The PDK used here is ASAP7 with modified .lib files: the timing, capacitance and power values were changed, while the .lef, .gds and wire RC files are unchanged. All results below are for the modified .lib, and differ from what the original PDK gives.

--- src/rtl/fetch_unit_pkg.sv ---
// rtl/fetch_unit_pkg.sv - shared constants for the instruction-fetch stage
package fetch_unit_pkg;

    localparam int          CORE_XLEN     = 32;
    localparam logic [31:0] CORE_RESET_PC = 32'h0000_2000;
    localparam logic [31:0] NOP_INSN      = 32'h0000_0013;

    localparam logic [0:0]  S_REQ  = 1'b0;
    localparam logic [0:0]  S_WAIT = 1'b1;

endpackage

--- src/rtl/fetch_unit.sv ---
// rtl/fetch_unit.sv - RV32 fetch stage: PC, single-outstanding imem port, one-entry decode buffer
module fetch_unit
    import fetch_unit_pkg::*;
#(
    parameter logic [31:0] RESET_PC = CORE_RESET_PC,
    parameter int          XLEN     = CORE_XLEN
) (
    input  logic            clk,
    input  logic            reset,
    output logic            imem_req_valid,
    input  logic            imem_req_ready,
    output logic [XLEN-1:0] imem_req_addr,
    input  logic            imem_resp_valid,
    input  logic [XLEN-1:0] imem_resp_data,
    input  logic            redirect_valid,
    input  logic [XLEN-1:0] redirect_target,
    input  logic            stall_in,
    output logic            inst_valid,
    output logic [XLEN-1:0] inst_out,
    output logic [XLEN-1:0] inst_pc
);

    logic [0:0]      state;
    logic [XLEN-1:0] pc_q;
    logic [XLEN-1:0] req_pc_q;
    logic            kill_q;

    logic buf_free;
    logic req_fire;
    logic resp_hit;
    logic unused_target_lsbs;

    // Redirect targets are word-aligned by dropping the low bits.
    assign unused_target_lsbs = ^redirect_target[1:0];

    assign buf_free       = !inst_valid || !stall_in;
    assign imem_req_valid = !reset && (state == S_REQ) && buf_free && !redirect_valid;
    assign imem_req_addr  = pc_q;
    assign req_fire       = imem_req_valid && imem_req_ready;
    assign resp_hit       = (state == S_WAIT) && imem_resp_valid;

    always_ff @(posedge clk or posedge reset) begin
        if (reset) begin
            state      <= S_REQ;
            pc_q       <= XLEN'(RESET_PC);
            req_pc_q   <= XLEN'(RESET_PC);
            kill_q     <= 1'b0;
            inst_valid <= 1'b0;
            inst_out   <= XLEN'(NOP_INSN);
            inst_pc    <= XLEN'(RESET_PC);
        end else if (redirect_valid) begin
            // The buffered instruction and any in-flight fetch are wrong-path.
            pc_q       <= {redirect_target[XLEN-1:2], 2'b00};
            inst_valid <= 1'b0;
            if (state == S_WAIT) begin
                if (resp_hit) begin
                    kill_q <= 1'b0;
                    state  <= S_REQ;
                end else begin
                    kill_q <= 1'b1;
                end
            end
        end else begin
            if (inst_valid && !stall_in) begin
                inst_valid <= 1'b0;
            end
            if (state == S_REQ) begin
                if (req_fire) begin
                    req_pc_q <= pc_q;
                    pc_q     <= pc_q + XLEN'(4);
                    state    <= S_WAIT;
                end
            end else if (resp_hit) begin
                if (!kill_q) begin
                    inst_out   <= imem_resp_data;
                    inst_pc    <= req_pc_q;
                    inst_valid <= 1'b1;
                end
                kill_q <= 1'b0;
                state  <= S_REQ;
            end
        end
    end

endmodule

--- config.mk ---
export PLATFORM = asap7
export DESIGN_NAME = fetch_unit
export DESIGN_NICKNAME = d
export VERILOG_FILES = /design/src/rtl/fetch_unit_pkg.sv /design/src/rtl/fetch_unit.sv
export SDC_FILE = /design/constraint.sdc
export NUM_CORES = 1
export LEC_CHECK = 0
export ABC_CLOCK_PERIOD_IN_PS = 955
export BC_NLDM_LIB_FILES = /design/modified/asap7sc7p5t_AO_RVT_FF_nldm_211120.lib /design/modified/asap7sc7p5t_INVBUF_RVT_FF_nldm_220122.lib /design/modified/asap7sc7p5t_OA_RVT_FF_nldm_211120.lib /design/modified/asap7sc7p5t_SIMPLE_RVT_FF_nldm_211120.lib /design/modified/asap7sc7p5t_SEQ_RVT_FF_nldm_220123.lib
export BUFFER_PORTS_ARGS = -buffer_cell BUFx2_ASAP7_75t_R
export CAP_MARGIN = 20
export CELL_PAD_IN_SITES_DETAIL_PLACEMENT = 0
export CELL_PAD_IN_SITES_GLOBAL_PLACEMENT = 1
export CORE_MARGIN = 0.75
export CORE_UTILIZATION = 47
export CORNER = BC
export DETAILED_ROUTE_END_ITERATION = 8
export GPL_TIMING_DRIVEN = 0
export PLACE_DENSITY_LB_ADDON = 0.1
export SETUP_SLACK_MARGIN = 2.0
export SLEW_MARGIN = 20
export SYNTH_ARGS = -nofsm -noshare
export SYNTH_HDL_FRONTEND = slang
export SYNTH_SLANG_ARGS = --single-unit
--- constraint.sdc ---
# times in ps, capacitances in fF
create_clock -name clk -period 955 [get_ports clk]
set_input_delay 0 -clock clk [delete_from_list [all_inputs] [get_ports clk]]
set_output_delay 0 -clock clk [all_outputs]
set_load 10 [all_outputs]
--- asap7_excerpts/config.mk ---
# From asap7/config.mk (excerpt)
# The design's config.mk overrides what is set with ?=.
export DONT_USE_CELLS          = *x1p*_ASAP7* *xp*_ASAP7*
export DONT_USE_CELLS          += SDF* ICG*
export MIN_ROUTING_LAYER       ?= M2
export MIN_CLK_ROUTING_LAYER   ?= M4
export MAX_ROUTING_LAYER       ?= M7
--- asap7_excerpts/tech.lef ---
# From asap7/lef/asap7_tech_1x_201209.lef (excerpt)
LAYER M2
  TYPE ROUTING ;
  DIRECTION HORIZONTAL ;
  WIDTH 0.018 ;
  PITCH 0.045 0.036 ;
END M2
LAYER M3
  TYPE ROUTING ;
  DIRECTION VERTICAL ;
  PITCH 0.036 ;
  WIDTH 0.018 ;
END M3
LAYER M4
  TYPE ROUTING ;
  DIRECTION HORIZONTAL ;
  PITCH 0.048 ;
  WIDTH 0.024 ;
END M4
LAYER M5
  TYPE ROUTING ;
  DIRECTION VERTICAL ;
  PITCH 0.048 ;
  WIDTH 0.024 ;
END M5
LAYER M6
  TYPE ROUTING ;
  DIRECTION HORIZONTAL ;
  PITCH 0.064 ;
  WIDTH 0.032 ;
END M6
LAYER M7
  TYPE ROUTING ;
  DIRECTION VERTICAL ;
  PITCH 0.064 ;
  WIDTH 0.032 ;
  TYPE ROUTING ;
  DIRECTION VERTICAL ;
END M7
# From asap7/lef/asap7sc7p5t_28_R_1x_220121a.lef (excerpt)
SITE asap7sc7p5t
  CLASS CORE ;
  SIZE 0.054 BY 0.270 ;
END asap7sc7p5t
--- asap7_excerpts/setRC.tcl ---
# From asap7/setRC.tcl (excerpt)
# kohm/um and fF/um, for estimates until the routed wires are extracted.
set_layer_rc -layer M2 -resistance 4.62311E-02 -capacitance 1.84542E-01
set_layer_rc -layer M3 -resistance 3.63251E-02 -capacitance 1.53955E-01
set_layer_rc -layer M4 -resistance 2.03083E-02 -capacitance 1.89434E-01
set_layer_rc -layer M5 -resistance 1.93005E-02 -capacitance 1.71593E-01
set_layer_rc -layer M6 -resistance 1.18619E-02 -capacitance 1.76146E-01
set_layer_rc -layer M7 -resistance 1.25311E-02 -capacitance 1.47030E-01
set_wire_rc -signal -resistance 3.23151E-02 -capacitance 1.73323E-01
set_wire_rc -clock -resistance 5.13971E-02 -capacitance 1.44549E-01
--- asap7_excerpts/modified/cells.lib ---
/* modified .lib: these are not the original PDK's values */
/* An excerpt, not the whole library; the values are the modified ones that the flow read. Cells:
   for some kinds of gate, the type with the most instances after synthesis of the first run. It
   also covers part of the worst setup path after layout of the first run. Delay tables are given
   for some arcs of that path, cut to the rows and columns near its slews and loads. Where several
   tables fit an arc's edges, the slowest sets its delay; tables that set no delay on this path are
   left out. The other tables are samples, cut to their first index points. Units and nominal
   conditions, the same in each file, are given once. Everything else is left out. */
/* /design/modified/asap7sc7p5t_AO_RVT_FF_nldm_211120.lib (modified) */
library (asap7sc7p5t_AO_RVT_FF_nldm_211120) {
  delay_model : table_lookup;
  capacitive_load_unit (1,ff);
  leakage_power_unit : "1pW";
  time_unit : "1ps";
  voltage_unit : "1V";
  input_threshold_pct_fall : 50;
  input_threshold_pct_rise : 50;
  nom_voltage : 0.77;
  output_threshold_pct_fall : 50;
  output_threshold_pct_rise : 50;
  slew_lower_threshold_pct_fall : 10;
  slew_lower_threshold_pct_rise : 10;
  slew_upper_threshold_pct_fall : 90;
  slew_upper_threshold_pct_rise : 90;
  lu_table_template (delay_template_7x7_x1) {
    variable_1 : input_net_transition;
    variable_2 : total_output_net_capacitance;
  }
  cell (AO21x1_ASAP7_75t_R) {
    area : 0.08748;
    leakage_power () {
      value : 39.3672;
    }
    pin (Y) {
      direction : output;
      function : "(A1 * A2) + (B)";
      timing () {
        related_pin : "A2";
        timing_sense : positive_unate;
        timing_type : combinational;
        cell_fall (delay_template_7x7_x1) {
          index_1 ("10, 20, 40");
          index_2 ("0.72, 1.44");
          values ( \
            "17.8738, 20.4685", \
            "20.9891, 23.6202", \
            "25.4044, 28.111" \
          );
        }
      }
    }
    pin (A1) {
      direction : input;
      capacitance : 0.564207;
      rise_capacitance : 0.564207;
      fall_capacitance : 0.556553;
    }
    pin (A2) {
      direction : input;
      capacitance : 0.577097;
      rise_capacitance : 0.577097;
      fall_capacitance : 0.576941;
    }
    pin (B) {
      direction : input;
      capacitance : 0.577361;
      rise_capacitance : 0.570404;
      fall_capacitance : 0.577361;
    }
  }
  cell (AO221x2_ASAP7_75t_R) {
    area : 0.16038;
    pin (Y) {
      direction : output;
      function : "(A1 * A2) + (B1 * B2) + (C)";
      timing () {
        related_pin : "B1";
        timing_sense : positive_unate;
        timing_type : combinational;
        when : "(A1 * !A2 * B2 * !C)";
        cell_fall (delay_template_7x7_x1) {
          index_1 ("10, 20, 40");
          index_2 ("1.44, 2.88");
          values ( \
            "29.8153, 33.3283", \
            "33.0845, 36.5976", \
            "39.5686, 43.1213" \
          );
        }
      }
    }
    pin (A1) {
      direction : input;
      capacitance : 0.476789;
      rise_capacitance : 0.470192;
      fall_capacitance : 0.476789;
    }
    pin (A2) {
      direction : input;
      capacitance : 0.44538;
      rise_capacitance : 0.443473;
      fall_capacitance : 0.44538;
    }
    pin (B1) {
      direction : input;
      capacitance : 0.519272;
      rise_capacitance : 0.519192;
      fall_capacitance : 0.519272;
    }
    pin (B2) {
      direction : input;
      capacitance : 0.488789;
      rise_capacitance : 0.488789;
      fall_capacitance : 0.484521;
    }
    pin (C) {
      direction : input;
      capacitance : 0.485938;
      rise_capacitance : 0.479299;
      fall_capacitance : 0.485938;
    }
  }
}
/* /design/modified/asap7sc7p5t_INVBUF_RVT_FF_nldm_220122.lib (modified) */
library (asap7sc7p5t_INVBUF_RVT_FF_nldm_211120) {
  lu_table_template (delay_template_7x7_x1) {
    variable_1 : input_net_transition;
    variable_2 : total_output_net_capacitance;
  }
  cell (BUFx2_ASAP7_75t_R) {
    area : 0.0729;
    leakage_power () {
      value : 43.4893;
    }
    pin (Y) {
      direction : output;
      function : "A";
      timing () {
        related_pin : "A";
        timing_sense : positive_unate;
        timing_type : combinational;
        cell_fall (delay_template_7x7_x1) {
          index_1 ("10, 20, 40");
          index_2 ("1.44, 2.88");
          values ( \
            "12.0264, 13.7961", \
            "14.5269, 16.3035", \
            "18.3305, 20.2106" \
          );
        }
      }
    }
    pin (A) {
      direction : input;
      capacitance : 0.628976;
      rise_capacitance : 0.628976;
      fall_capacitance : 0.62861;
    }
  }
  cell (INVx1_ASAP7_75t_R) {
    area : 0.04374;
    leakage_power () {
      value : 21.2005;
    }
    pin (Y) {
      direction : output;
      function : "!A";
      timing () {
        related_pin : "A";
        timing_sense : negative_unate;
        timing_type : combinational;
        cell_rise (delay_template_7x7_x1) {
          index_1 ("5, 10");
          index_2 ("0.72, 1.44, 2.88");
          values ( \
            "5.86879, 8.10032, 12.47", \
            "7.5389, 10.0005, 14.3505" \
          );
        }
      }
    }
    pin (A) {
      direction : input;
      capacitance : 0.690553;
      rise_capacitance : 0.690515;
      fall_capacitance : 0.690553;
    }
  }
}
/* /design/modified/asap7sc7p5t_OA_RVT_FF_nldm_211120.lib (modified) */
library (asap7sc7p5t_OA_RVT_FF_nldm_211120) {
  lu_table_template (delay_template_7x7_x1) {
    variable_1 : input_net_transition;
    variable_2 : total_output_net_capacitance;
  }
  power_lut_template (power_template_7x7_x1) {
    variable_1 : input_transition_time;
    variable_2 : total_output_net_capacitance;
  }
  cell (OA21x2_ASAP7_75t_R) {
    area : 0.10206;
    leakage_power () {
      value : 86.4269;
    }
    pin (Y) {
      direction : output;
      function : "(A1 * B) + (A2 * B)";
      timing () {
        related_pin : "A1";
        timing_sense : positive_unate;
        timing_type : combinational;
        cell_rise (delay_template_7x7_x1) {
          index_1 ("5, 10");
          index_2 ("1.44, 2.88");
          values ( \
            "18.4627, 21.45", \
            "20.1879, 23.1758" \
          );
        }
      }
      internal_power () {
        related_pin : "B";
        when : "(!A1 * A2)";
        rise_power (power_template_7x7_x1) {
          index_1 ("5, 10");
          index_2 ("1.44, 2.88, 5.76");
          values ( \
            "0.278586, 0.291478, 0.305845", \
            "0.271016, 0.283053, 0.298183" \
          );
        }
      }
    }
    pin (A1) {
      direction : input;
      capacitance : 0.488502;
      rise_capacitance : 0.481995;
      fall_capacitance : 0.488502;
    }
    pin (A2) {
      direction : input;
      capacitance : 0.512307;
      rise_capacitance : 0.512307;
      fall_capacitance : 0.512253;
    }
    pin (B) {
      direction : input;
      capacitance : 0.502694;
      rise_capacitance : 0.502694;
      fall_capacitance : 0.497109;
    }
  }
}
/* /design/modified/asap7sc7p5t_SIMPLE_RVT_FF_nldm_211120.lib (modified) */
library (asap7sc7p5t_SIMPLE_RVT_FF_nldm_250407) {
  lu_table_template (delay_template_7x7) {
    variable_1 : input_net_transition;
    variable_2 : total_output_net_capacitance;
  }
  power_lut_template (power_template_7x7) {
    variable_1 : input_transition_time;
    variable_2 : total_output_net_capacitance;
  }
  cell (AND3x1_ASAP7_75t_R) {
    area : 0.08748;
    cell_leakage_power : 31.5963;
    leakage_power () {
      value : 31.5963;
    }
    pin (Y) {
      direction : output;
      function : "(A * B * C)";
      timing () {
        related_pin : "A";
        timing_sense : positive_unate;
        timing_type : combinational;
        cell_rise (delay_template_7x7) {
          index_1 ("5, 10");
          index_2 ("0.72, 1.44, 2.88");
          values ( \
            "13.6292, 15.8443, 19.6268", \
            "14.7158, 16.9186, 20.6951" \
          );
        }
      }
    }
    pin (A) {
      direction : input;
      capacitance : 0.672922;
      rise_capacitance : 0.671995;
      fall_capacitance : 0.672922;
    }
    pin (B) {
      direction : input;
      capacitance : 0.63082;
      rise_capacitance : 0.63082;
      fall_capacitance : 0.619314;
    }
    pin (C) {
      direction : input;
      capacitance : 0.66478;
      rise_capacitance : 0.66478;
      fall_capacitance : 0.652482;
    }
  }
  cell (NAND2x1_ASAP7_75t_R) {
    area : 0.08748;
    cell_leakage_power : 36.5114;
    leakage_power () {
      value : 36.5114;
    }
    pin (Y) {
      direction : output;
      function : "(!A) + (!B)";
      timing () {
        related_pin : "A";
        timing_sense : negative_unate;
        timing_type : combinational;
        cell_rise (delay_template_7x7) {
          index_1 ("5, 10, 20");
          index_2 ("0.72, 1.44");
          values ( \
            "5.66111, 7.12276", \
            "6.85761, 8.32799", \
            "8.97484, 10.7244" \
          );
        }
      }
      internal_power () {
        related_pin : "B";
        rise_power (power_template_7x7) {
          index_1 ("5, 10");
          index_2 ("0.72, 1.44, 2.88");
          values ( \
            "0.202014, 0.220866, 0.238116", \
            "0.184248, 0.200605, 0.21963" \
          );
        }
      }
    }
    pin (A) {
      direction : input;
      capacitance : 0.949502;
      rise_capacitance : 0.949502;
      fall_capacitance : 0.919873;
    }
    pin (B) {
      direction : input;
      capacitance : 0.950884;
      rise_capacitance : 0.949467;
      fall_capacitance : 0.950884;
    }
  }
  cell (NOR2x1_ASAP7_75t_R) {
    area : 0.08748;
    cell_leakage_power : 18.3492;
    leakage_power () {
      value : 18.3492;
    }
    pin (Y) {
      direction : output;
      function : "(!A * !B)";
      timing () {
        related_pin : "A";
        timing_sense : negative_unate;
        timing_type : combinational;
        cell_rise (delay_template_7x7) {
          index_1 ("5, 10");
          index_2 ("0.72, 1.44, 2.88");
          values ( \
            "7.20765, 9.21438, 13.1393", \
            "8.5023, 10.5731, 14.5176" \
          );
        }
      }
    }
    pin (A) {
      direction : input;
      capacitance : 0.936918;
      rise_capacitance : 0.905365;
      fall_capacitance : 0.936918;
    }
    pin (B) {
      direction : input;
      capacitance : 0.949603;
      rise_capacitance : 0.949603;
      fall_capacitance : 0.947918;
    }
  }
  cell (OR2x2_ASAP7_75t_R) {
    area : 0.08748;
    cell_leakage_power : 86.5072;
    leakage_power () {
      value : 86.5072;
    }
    pin (Y) {
      direction : output;
      function : "(A) + (B)";
    }
    pin (A) {
      direction : input;
      capacitance : 0.522448;
      rise_capacitance : 0.510975;
      fall_capacitance : 0.522448;
    }
    pin (B) {
      direction : input;
      capacitance : 0.520558;
      rise_capacitance : 0.520558;
      fall_capacitance : 0.520039;
    }
  }
  cell (OR4x1_ASAP7_75t_R) {
    area : 0.10206;
    pin (Y) {
      direction : output;
      function : "(A) + (B) + (C) + (D)";
      timing () {
        related_pin : "B";
        timing_sense : positive_unate;
        timing_type : combinational;
        cell_fall (delay_template_7x7) {
          index_1 ("5, 10, 20");
          index_2 ("1.44, 2.88");
          values ( \
            "28.2178, 33.2017", \
            "29.215, 34.198", \
            "31.4762, 36.4616" \
          );
        }
      }
      timing () {
        related_pin : "D";
        timing_sense : positive_unate;
        timing_type : combinational;
        cell_fall (delay_template_7x7) {
          index_1 ("10, 20, 40");
          index_2 ("0.72, 1.44, 2.88");
          values ( \
            "27.8487, 30.8969, 35.881", \
            "29.4453, 32.5018, 37.4857", \
            "31.9645, 35.0859, 40.1417" \
          );
        }
      }
    }
    pin (A) {
      direction : input;
      capacitance : 0.597806;
      rise_capacitance : 0.597806;
      fall_capacitance : 0.596396;
    }
    pin (B) {
      direction : input;
      capacitance : 0.558417;
      rise_capacitance : 0.547951;
      fall_capacitance : 0.558417;
    }
    pin (C) {
      direction : input;
      capacitance : 0.557224;
      rise_capacitance : 0.545696;
      fall_capacitance : 0.557224;
    }
    pin (D) {
      direction : input;
      capacitance : 0.573703;
      rise_capacitance : 0.56117;
      fall_capacitance : 0.573703;
    }
  }
  cell (TIEHIx1_ASAP7_75t_R) {
    area : 0.04374;
    cell_leakage_power : 0.44972;
    leakage_power () {
      value : 0.44972;
    }
    pin (H) {
      direction : output;
      function : "1";
    }
  }
  cell (XNOR2x2_ASAP7_75t_R) {
    area : 0.16038;
    cell_leakage_power : 115.774;
    leakage_power () {
      value : 115.774;
    }
    pin (Y) {
      direction : output;
      function : "(A * B) + (!A * !B)";
      timing () {
        related_pin : "A";
        timing_sense : non_unate;
        timing_type : combinational;
        cell_rise (delay_template_7x7) {
          index_1 ("5, 10");
          index_2 ("1.44, 2.88, 5.76");
          values ( \
            "18.2471, 20.2424, 23.8247", \
            "19.2638, 21.2639, 24.8426" \
          );
        }
      }
    }
    pin (A) {
      direction : input;
      capacitance : 0.844147;
      rise_capacitance : 0.839147;
      fall_capacitance : 0.844147;
    }
    pin (B) {
      direction : input;
      capacitance : 0.791185;
      rise_capacitance : 0.791185;
      fall_capacitance : 0.716209;
    }
  }
}
/* /design/modified/asap7sc7p5t_SEQ_RVT_FF_nldm_220123.lib (modified) */
library (asap7sc7p5t_SEQ_RVT_FF_nldm_220123) {
  lu_table_template (delay_template_7x7) {
    variable_1 : input_net_transition;
    variable_2 : total_output_net_capacitance;
  }
  power_lut_template (passive_power_template_7x1) {
    variable_1 : input_transition_time;
  }
  cell (DFFASRHQNx1_ASAP7_75t_R) {
    area : 0.37908;
    leakage_power () {
      value : 89.6154;
    }
    pin (QN) {
      direction : output;
      function : "IQN";
      timing () {
        related_pin : "CLK";
        timing_sense : non_unate;
        timing_type : rising_edge;
        cell_fall (delay_template_7x7) {
          index_1 ("5, 10, 20");
          index_2 ("2.88, 5.76");
          values ( \
            "44.8863, 54.1343", \
            "46.3627, 55.6079", \
            "49.0551, 58.3008" \
          );
        }
      }
    }
    pin (CLK) {
      direction : input;
      capacitance : 0.483026;
      rise_capacitance : 0.483026;
      fall_capacitance : 0.48284;
      internal_power () {
        when : "(!D * !RESETN * !SETN * !QN)";
        rise_power (passive_power_template_7x1) {
          index_1 ("5, 10, 20");
          values ( \
            "0.344535, 0.33955, 0.334721" \
          );
        }
      }
    }
    pin (D) {
      direction : input;
      capacitance : 0.598492;
      rise_capacitance : 0.598492;
      fall_capacitance : 0.595691;
    }
    pin (RESETN) {
      direction : input;
      capacitance : 0.770793;
      rise_capacitance : 0.770793;
      fall_capacitance : 0.768291;
    }
    pin (SETN) {
      direction : input;
      capacitance : 1.11788;
      rise_capacitance : 1.11563;
      fall_capacitance : 1.11788;
    }
    ff (IQN,IQNN) {
      clear : "!SETN";
      clocked_on : "CLK";
      next_state : "!D";
      preset : "!RESETN";
    }
  }
}
Results with the modified .lib:
* Cells and area after synthesis of the first run, for the excerpt's cell types
** Instances and area
- DFFASRHQNx1 :: number 125, area 47.385 µm²
- INVx1 :: number 107, area 4.680 µm²
- OA21x2 :: number 92, area 9.390 µm²
- NAND2x1 :: number 60, area 5.249 µm²
- OR2x2 :: number 38, area 3.324 µm²
- BUFx2 :: number 36, area 2.624 µm²
- AO21x1 :: number 27, area 2.362 µm²
- NOR2x1 :: number 11, area 0.962 µm²
- AND3x1 :: number 9, area 0.787 µm²
- OR4x1 :: number 7, area 0.714 µm²
- AO221x2 :: number 2, area 0.321 µm²
- XNOR2x2 :: number 2, area 0.321 µm²
- TIEHIx1 :: number 1, area 0.044 µm²
- other types (19) :: number 88, area 9.987 µm²
- total :: number 605, area 88.151 µm²

* Cell delays on the worst setup path of the routed design of the first run
Loads are pin plus wire capacitance. Wire resistance can move a delay away from a plain table lookup.
** Start of the path
- Kind :: register to register
- Clock arrival at the launching flip-flop :: 49.4 ps
** Arcs
- DFFASRHQNx1 :: timing arc CLK to QN, edges rise to fall, wire delay to the input 0.0 ps, input slew 9.4 ps, fanout 6, output load 5.27 fF, arc delay 53.5 ps
- OR5x1 :: timing arc B to Y, edges fall to fall, wire delay to the input 0.7 ps, input slew 38.6 ps, fanout 4, output load 3.00 fF, arc delay 45.6 ps
- OR4x1 :: timing arc D to Y, edges fall to fall, wire delay to the input 0.4 ps, input slew 25.6 ps, fanout 3, output load 2.07 fF, arc delay 35.3 ps
- OR4x1 :: timing arc B to Y, edges fall to fall, wire delay to the input 0.3 ps, input slew 19.0 ps, fanout 3, output load 2.60 fF, arc delay 35.1 ps
- AO21x1 :: timing arc A2 to Y, edges fall to fall, wire delay to the input 0.2 ps, input slew 21.2 ps, fanout 2, output load 1.28 fF, arc delay 23.2 ps
- AO221x2 :: timing arc B1 to Y, edges fall to fall, wire delay to the input 0.1 ps, input slew 12.1 ps, fanout 1, output load 0.77 fF, arc delay 28.8 ps
- BUFx2 :: timing arc A to Y, edges fall to fall, wire delay to the input 0.1 ps, input slew 10.2 ps, fanout 1, output load 0.68 fF, arc delay 11.1 ps
** At the end point
- Arrival :: 283.9 ps
- Required time :: 999.3 ps
- Setup slack :: 715.4 ps

Results with the modified .lib:
==> flow_summary.json, run 1 <==
{
  "syn_inst": 605,
  "synth-seq-cells": 125,
  "p_switching_mw": 0.4021,
  "powerDensity_mw_per_mm2": 8189,
  "drc_errors": 0,
  "cp.required_ps": 999,
  "first_global_vias": 7219,
  "ioPinCount": 168,
  "worst_slack_ps": 715.4,
  "ir_drop_mv": 2.485,
  "cts_tree": "built",
  "setup_violations": 0,
  "fp.dieH_um": 15.20,
  "hp-class": "in -> reg",
  "htree_levels": 4,
  "grt_max_degree": 47,
  "crit_chain": "OR5x1 -> OR4x1 -> OR4x1 -> AO21x1 -> AO221x2 -> BUFx2",
  "grt_pass1_wl_um": 3429,
  "antenna_cells": 0,
  "cts_buffer_depth": 2,
  "p_leak_nw": 37.27,
  "crit_fanout": 6,
  "crit_path_end_kind": "flop",
  "placedCellCount": 994,
  "cts_num_sinks": 125,
  "combPwrFrac_pct": 42.0,
  "ant_nets": 0,
  "maxSlewViolCount": 0,
  "hpwlAfterDp_um": 1498,
  "start_util_pct": 47.79,
  "crit_path_frequent_cell": "OR4x1",
  "period_share_pct": 25.09,
  "tns_ps": 0,
  "num-nets-final": 1182,
  "worst_pin_slew_ps": 103.7,
  "synth_area_leaders": "DFFASRHQNx1 54%, OA21x2 11%, NAND2x1 6.0%, INVx1 5.3%, OR2x2 3.8%",
  "grt_overflow": 0,
  "fillCellCount": 952,
  "drtPass1Iterations": 4,
  "timing.max_cap.violations": 0,
  "hold_violations": 0,
  "worst_ep_arrival_time_ps": 284,
  "slew_headroom_pct": 67.58,
  "switching_share_pct": 37.65,
  "synth_common_cells": "125 x DFFASRHQNx1, 107 x INVx1, 92 x OA21x2",
  "p_int_mw": 0.6659,
  "core_area_um2": 184.4,
  "rsz0062_at_grt": "no",
  "path_buf_inv": 1,
  "syn_area_um2": 88.15,
  "critPathTopFamily": "simple AND/OR/NAND/NOR gates",
  "yosysSeqAreaShare_pct": 53.75,
  "syn_avg_cell_area_um2": 0.1457,
  "place_congestion": 0.5661,
  "die_w_um": 15.20,
  "synth.most_common_cell": "DFFASRHQNx1",
  "wirelength_um": 2140,
  "finalClockSkew_ps": 3.331,
  "rows": 50,
  "max_stage_delay_ps": 53,
  "pre_cts_ws_ps": 730.3,
  "drive_above_1_share_pct": 52.09,
  "regArea_um2": 47.39,
  "wl_per_cell_um": 1.747,
  "ys_async_sr_fraction_pct": 100.0,
  "ys_warn_count": 1,
  "vias": 7659,
  "cts_root_buf": "BUFx4",
  "track_usage_pct": 11.59,
  "synthToLayoutAreaGrowth_pct": 47.97,
  "slowest_stage": "DFFASRHQNx1",
  "io_buffers": 160,
  "seqPwrFrac_pct": 29.9,
  "final_cell_count_no_fill": 1225,
  "drt_iter0_markers": 156,
  "status": "completed",
  "power_mw": 1.068,
  "cts_buffers": 17,
  "synth_top_cell_by_area": "DFFASRHQNx1",
  "synthFlopType": "DFFASRHQNx1",
  "dieArea_um2": 230.9,
  "multiInputGateArea_um2": 33.26,
  "clkTransAtPathRegs_ps": 9,
  "ys_types": 32,
  "yosysTopAreaCellShare_pct": 53.75,
  "crit_type": "reg -> reg",
  "routed_via_density": 6.252,
  "fmax_mhz": 4174,
  "insertion_delay_ps": 50,
  "period_needed_ps": 239.6,
  "worst_setup_path_start_kind": "flop",
  "p_clk_share_pct": 28.1
}
==> power groups by stage <==
stage	Sequential, mW	Combinational (mW)	Clock [mW]
global placement	0.326	0.426	0
finish	0.320	0.448	0.300
detailed placement	0.323	0.430	0
CTS	0.320	0.449	0.302
floorplan	0.322	0.342	0
global route	0.323	0.461	0.308
==> final cells by class <==
cell class	instances	share of cell area [%]
Buffer	36	2.012
Clock buffer	28	5.097
Clock inverter	4	0.2459
Inverter	109	3.700
Multi-Input combinational cell	333	25.50
Sequential cell	125	36.33
Tap cell	100	2.236
Tie cell	129	4.326
Timing Repair Buffer	361	20.56
==> timing repair <==
action | in CTS | in global routing
endpoints found under the hold margin | 110 | 1
setup buffers | 0 | 0
hold buffers | 198 | 1
gates resized for setup | 0 | 0
==> logic make-up after synthesis <==
kind of cell | after synthesis | share of synthesized area, %
DFF | 125 | 53.75
and+or+nand+nor | 171 | 17.76
buffers and inverters | 145 | 8.419
AOI/OAI and AO/OA | 160 | 19.60
other | 2 | 0.09924
xor gates and xnor gates | 2 | 0.3639
==> flip-flops by register name (all words and copies together) (netlist names) <==
register       flops
state              1
imem_req_addr     30
inst_valid         1
kill_q             1
inst_pc           30
inst_out          32
req_pc_q          30
==> routing by layer <==
layer  vias up  wire length [µm]  track usage (%)
M1        2869                 -                -
M2        4118               755            26.74
M3         583              1052            23.72
M4          89               267            3.156
M5           0                64            3.252
M6           0                 0                0
M7           -                 0                0
==> worst min-delay path, cell delays in order <==
cell    delay [ps]
BUFx2            8
BUFx2            9
BUFx2            9
AO22x1          16
OR3x1           19
==> path summary, 6_finish.rpt <==
check | startpoint | endpoint | slack (ps) | depth (start not counted)
min | redirect_target[24] | imem_req_addr[24] | 1 | 5
min reg2reg | req_pc_q[3] | req_pc_q[3] | 41 | 1
max | imem_req_addr[20] | imem_req_addr[31] | 715 | 6
min in group asynchronous | reset | imem_req_addr[13] | 4 | 7
max in group asynchronous | reset | imem_req_addr[22] | 883 | 8
max reg2reg | imem_req_addr[20] | imem_req_addr[31] | 715 | 6
==> cells in the final DEF, fill, tap and decap left out, types with 2 or more instances in the layout <==
master | Yosys | layout
BUFx2 | 36 | 396
DFFASRHQNx1 | 125 | 125
TIEHIx1 | 1 | 125
INVx1 | 107 | 106
OA21x2 | 92 | 92
NAND2x1 | 60 | 60
OR2x2 | 38 | 38
AO21x1 | 27 | 27
OR3x1 | 19 | 19
BUFx10 | 0 | 16
NOR2x1 | 11 | 11
AO32x1 | 10 | 10
AND3x1 | 9 | 9
AO22x1 | 9 | 9
AND4x1 | 8 | 8
OA211x2 | 8 | 8
OR4x1 | 7 | 7
AND2x2 | 6 | 6
BUFx24 | 0 | 6
AND5x1 | 5 | 5
OR5x1 | 4 | 4
TIELOx1 | 1 | 4
BUFx6f | 0 | 4
AO222x2 | 3 | 3
AOI211x1 | 3 | 3
AOI21x1 | 3 | 3
INVx3 | 0 | 3
INVx2 | 2 | 2
NOR3x1 | 2 | 2
AO221x2 | 2 | 2
XNOR2x2 | 2 | 2
INVx4 | 0 | 2
BUFx16f | 0 | 2
==> stage by stage <==
| step | cell area (µm²) | hold WS, ps | util [%] |
|---|---|---|---|
| after global routing | 130.4 | 0.1813 | 70.72 |
| final | 130.4 | 1.262 | 70.72 |
| after detailed placement | 109.0 | 21.16 | 59.08 |
| after CTS | 130.4 | 0.1323 | 70.68 |
| after floorplan | 93.71 | 10.11 | - |
| after global placement | 108.3 | 20.34 | 58.71 |
(Power assumes the default switching activity.)
==> inputs of run 2 (changes only) <==
Settings changed: ABC_CLOCK_PERIOD_IN_PS 955 to 240, CORE_UTILIZATION 47 to 43.
Clock period 955 ps to 240 ps, I/O delays scaled along.
Results with the modified .lib:
==> run 2 against run 1 <==
Against the previous run:
- first-iteration DRC count shrank 11%
- non-clock buffer count increased by 2
- wire length is 1.1% higher
- largest cell class unchanged
- largest power group unchanged
==> flow_summary.json, run 2 (same netlist as run 1, synthesis figures left out) <==
{
  "status": "completed",
  "start_util_pct": 43.88,
  "vias": 7567,
  "cts_num_sinks": 125,
  "synthToLayoutAreaGrowth_pct": 45.53,
  "finalClockSkew_ps": 6.629,
  "hp-class": "in -> reg",
  "wl_per_cell_um": 1.768,
  "drc_errors": 0,
  "cts_buffer_depth": 2,
  "io_buffers": 160,
  "worst_slack_ps": 7.742,
  "rsz0062_at_grt": "no",
  "powerDensity_mw_per_mm2": 30340,
  "fmax_mhz": 4306,
  "worst_pin_slew_ps": 105.4,
  "period_needed_ps": 232.3,
  "timing.max_cap.violations": 0,
  "power_mw": 3.893,
  "drt_iter0_markers": 139,
  "ioPinCount": 168,
  "pre_cts_ws_ps": 14.33,
  "crit_path_end_kind": "flop",
  "drtPass1Iterations": 4,
  "htree_levels": 4,
  "dieArea_um2": 250.2,
  "place_congestion": 0.5637,
  "crit_type": "reg -> reg",
  "die_w_um": 15.82,
  "largest_reg_flops": 32,
  "wirelength_um": 2164,
  "hold_violations": 0,
  "insertion_delay_ps": 52,
  "num-nets-final": 1184,
  "period_share_pct": 96.77,
  "cts_root_buf": "BUFx4",
  "rows": 52,
  "first_global_vias": 7164,
  "track_usage_pct": 11.04,
  "ant_nets": 0,
  "antenna_cells": 0,
  "cp.required_ps": 282,
  "maxSlewViolCount": 0,
  "crit_fanout": 7,
  "cts_buffers": 17,
  "cts_tree": "built",
  "grt_pass1_wl_um": 3518,
  "slew_headroom_pct": 67.05,
  "tns_ps": 0,
  "final_util_pct": 63.85,
  "fp.dieH_um": 15.82,
  "grt_max_degree": 54,
  "fillCellCount": 1102,
  "final_common_cell": "BUFx2",
  "largest_register": "inst_out",
  "worst_setup_path_start_kind": "flop",
  "clkTransAtPathRegs_ps": 9,
  "final_cell_mix": "398 x BUFx2, 125 x DFFASRHQNx1, 125 x TIEHIx1",
  "routed_via_density": 6.182,
  "grt_overflow": 0,
  "drive_above_1_share_pct": 51.88,
  "hpwlAfterDp_um": 1526,
  "worst_ep_arrival_time_ps": 275,
  "setup_violations": 0,
  "design_area_um2": 128.3,
  "place_area_um2": 109.1,
  "cts_resized": 0,
  "ir_drop_mv": 9.786,
  "p_leak_nw": 36.04,
  "core_area_um2": 200.9
}
[run 2: report_power, final]
group          switching [mW]  leakage (nW)  internal, mW  total, mW
clock network           0.289          2.11         0.546      0.835
registers               0.119          7.02          1.15       1.27
logic                    1.13          26.9         0.651       1.79
total                    1.54          36.0          2.35       3.89
[run 2: cell type report]
class | count | area (µm²) | share of cell area, %
timing repair buffer | 363 | 26.96 | 21.01
multi-input combinational | 333 | 33.26 | 25.92
tie | 129 | 5.642 | 4.398
buffer | 36 | 2.624 | 2.046
tap | 104 | 3.033 | 2.364
inverter | 109 | 4.841 | 3.773
sequential | 125 | 47.39 | 36.94
clock buffer | 25 | 4.549 | 3.546
[run 2: what timing repair did]
action | in CTS | in global routing
hold buffers | 199 | 2
hold endpoints to repair | 143 | 2
setup buffers | 0 | 0
[run 2: final timing paths]
check | startpoint | to | slack (ps) | cells past startpoint
setup / recovery | imem_req_addr[2] | imem_req_addr[30] | 8 | 6
hold / removal | redirect_valid | imem_req_addr[2] | 0.07 | 4
setup reg to reg | imem_req_addr[2] | imem_req_addr[30] | 8 | 6
hold reg to reg | req_pc_q[3] | req_pc_q[3] | 42 | 1
max in group asynchronous | reset | inst_out[4] | 146 | 9
min in group asynchronous | reset | imem_req_addr[10] | 10 | 8
[run 2: per-layer routing]
layer / GRT usage [%] / vias to the layer above / routed length, µm
M2: 26.45 / 4097 / 797
M5: 2.956 / 0 / 80
M4: 3.415 / 95 / 252
M7: 0 / - / 0
M6: 0 / 0 / 0
M1: - / 2866 / -
M3: 21.64 / 509 / 1033
[run 2: worst max-delay path: stages, from the launching register on]
cell and delay [ps]:
DFFASRHQNx1 50, OR5x1 35, BUFx2 17, OR3x1 31
OR4x1 35, AO21x1 23, AO221x2 29
[run 2: stage by stage]
stage,cells,hold slack (ps)
3_5_place_dp,998,15.73
3_3_place_gp,996,20.53
5_1_grt,1224,0.3822
2_1_floorplan,732,10.11
4_1_cts,1222,0.2407
6_report,1224,0.07037
==> inputs of run 3 (changes only) <==
Settings changed: ABC_AREA set to 1, CORE_UTILIZATION 43 to 44.
Results with the modified .lib:
==> run 3 against run 2 <==
Against the previous run:
- the run now ends with negative hold slack unresolved
- cell count grew 19%
- utilization up 2.2 points
- sequential share of layout area down 4.9 points
- largest power group unchanged
==> flow_summary.json, run 3 <==
{
  "m2_usage_pct": 22.47,
  "top_usage_layer": "M2",
  "wl_per_cell_um": 1.551,
  "yosysSeqAreaShare_pct": 47.27,
  "ant_nets": 0,
  "track_usage_pct": 9.846,
  "p_switching_mw": 1.802,
  "synth-seq-cells": 125,
  "synth.most_common_cell": "INVx1",
  "insertion_delay_ps": 50,
  "ff2ff_setup_slack_ps": 56,
  "dieArea_um2": 275.3,
  "cts_buffer_depth": 2,
  "final_cell_mix": "470 x BUFx2, 137 x INVx1, 131 x NAND2x1",
  "antenna_cells": 0,
  "fmax_mhz": 5423,
  "cp.required_ps": 275,
  "vias": 8135,
  "hp-class": "in -> reg",
  "grt_overflow": 0,
  "io_buffers": 160,
  "first_global_vias": 7866,
  "largest_reg_flops": 32,
  "hold_depth": 7,
  "cts_buffers": 17,
  "wirelength_um": 2262,
  "drive_above_1_share_pct": 40.73,
  "fp.dieH_um": 16.59,
  "crit_fanout": 6,
  "p_leak_nw": 36.91,
  "grt.m4_usage_pct": 2.499,
  "cts_num_sinks": 125,
  "seqPwrFrac_pct": 31.1,
  "core_area_um2": 223.7,
  "synthToLayoutAreaGrowth_pct": 47.52,
  "design_area_um2": 147.9,
  "start_util_pct": 44.80,
  "use_m3_pct": 20.21,
  "clkTransAtPathRegs_ps": 9,
  "slew_headroom_pct": 74.53,
  "drtPass1Iterations": 3,
  "synth_area_leaders": "DFFASRHQNx1 47%, NAND2x1 11%, NOR2x1 11%, NAND3x1 7.8%, AO21x1 7.2%",
  "final_common_cell": "BUFx2",
  "cts_root_buf": "BUFx4",
  "powerDensity_mw_per_mm2": 28960,
  "syn_avg_cell_area_um2": 0.1360,
  "place_congestion": 0.5444,
  "hold_slack_ps": -0.3457,
  "cts_tree": "built",
  "max_stage_delay_ps": 49,
  "drt_iter0_markers": 105,
  "synth_top_cell_by_area": "DFFASRHQNx1",
  "routed_via_density": 5.580,
  "rsz0062_at_grt": "no",
  "status": "finished, violations left",
  "period_share_pct": 76.83,
  "place_area_um2": 120.7,
  "crit_type": "reg -> reg",
  "timing.max_cap.violations": 0,
  "worst_pin_slew_ps": 81.51,
  "synthFlopType": "DFFASRHQNx1",
  "p_clk_share_pct": 21.8,
  "crit_path_frequent_cell": "NAND2x1",
  "htree_levels": 4,
  "maxSlewViolCount": 0,
  "placedCellCount": 1134,
  "ys_async_sr_fraction_pct": 100.0,
  "final_cell_count_no_fill": 1458,
  "finalClockSkew_ps": 3.783,
  "power_mw": 4.282,
  "p_int_mw": 2.480,
  "reg2reg_depth": 9,
  "drc_errors": 0,
  "num-nets-final": 1406,
  "rows": 55,
  "synth_common_cells": "137 x INVx1, 131 x NAND2x1, 125 x DFFASRHQNx1",
  "ys_types": 25,
  "grt_max_degree": 127,
  "ir_drop_mv": 11.93,
  "worst_ep_arrival_time_ps": 219,
  "syn_area_um2": 100.2,
  "ys_warn_count": 1,
  "die_w_um": 16.59,
  "largest_register": "inst_out",
  "slowest_stage": "DFFASRHQNx1",
  "switching_share_pct": 42.09,
  "worst_setup_path_start_kind": "flop",
  "crit_chain": "NOR2x2 -> NAND2x1 -> NOR2x2 -> NAND2x1 -> INVx1 -> NAND2x1 -> NAND3x1 -> NAND2x1 -> BUFx2",
  "ioPinCount": 168,
  "hpwlAfterDp_um": 1490,
  "grt_pass1_wl_um": 3577,
  "cts_setup_buffers": 0,
  "violations": "negative hold slack",
  "crit_path_end_kind": "flop",
  "yosysTopAreaCellShare_pct": 47.27,
  "period_needed_ps": 184.4,
  "cts_resized": 0,
  "hold_violations": 1,
  "syn_inst": 737,
  "setup_violations": 0,
  "combPwrFrac_pct": 47.1
}
==> run 3: changes by cell type after synthesis, moves of 10 or more <==
cell     previous run  this run
NOR2x1             11       124
OA21x2             92        11
NAND2x1            60       131
AO21x1             27        82
NAND3x1             0        49
OR2x2              38         0
INVx1             107       137
OAI21x1             0        20
OR3x1              19         0
BUFx2              36        18
AO32x1             10         0
==> run 3: through the flow <==
stage	TNS [ps]	util, %	hold slack [ps]	setup slack (ps)
2_1_floorplan	0	-	-0.7871	22.43
3_3_place_gp	-1432	53.94	8.773	-34.87
3_5_place_dp	-19.42	53.95	8.865	-2.978
4_1_cts	0	63.95	-10.20	35.20
5_1_grt	0	66.09	0.2065	49.15
6_report	0	66.09	-0.3457	55.61
==> run 3: cell type report <==
| type | count | area, µm² |
|---|---|---|
| Buffer | 32 | 2.829 |
| Clock buffer | 21 | 4.461 |
| Clock inverter | 10 | 0.8602 |
| Fill cell | 1317 | 75.86 |
| Inverter | 143 | 6.415 |
| Multi-Input combinational cell | 435 | 43.55 |
| Sequential cell | 125 | 47.39 |
| Tap cell | 110 | 3.208 |
| Tie cell | 129 | 5.642 |
| Timing Repair Buffer | 453 | 33.52 |
==> run 3: final timing paths <==
check                                   startpoint                 to
worst min-delay path            redirect_target[2]   imem_req_addr[2]
worst min register to register         req_pc_q[2]        req_pc_q[2]
min in group asynchronous                    reset        inst_pc[29]
worst max-delay path              imem_req_addr[2]  imem_req_addr[29]
worst max register to register    imem_req_addr[2]  imem_req_addr[29]
max in group asynchronous                    reset        inst_out[1]
==> run 3: logic make-up (layout without fill, tap and decap cells) <==
family,after synthesis,count (layout),synth area share (%)
flip-flops,125,125,47.27
AO/OA/AOI/OAI,114,114,10.72
other,2,129,0.08727
AND/OR/NAND/NOR,312,312,31.29
buffers and inverters,175,659,9.193
XOR/XNOR,9,9,1.440
==> run 3: worst max-delay path: cells and delay by family (launching register included) <==
kind	cells	cell delay, ps
buf+inv	2	20
flops	1	49
simple gates	7	98
==> run 3: power by group through the flow <==
stage | clock network [mW] | registers, mW | logic (mW)
after detailed placement | 0 | 1.35 | 1.77
after floorplan | 0 | 1.32 | 1.42
after global routing | 0.971 | 1.35 | 2.09
after CTS | 0.944 | 1.33 | 1.98
final | 0.934 | 1.33 | 2.02
after global placement | 0 | 1.35 | 1.77
==> run 3: repair_timing <==
item / CTS / global route
hold buffers: 234 / 57
endpoints found under the setup margin: 0 / 0
hold endpoints to repair: 94 / 148
==> run 3: metal layers <==
layer  wire length, µm  share of wire, %
M5                  77               3.4
M2                 894                40
M6                   0                 0
M3                1141                50
M7                   0                 0
M4                 148               6.5
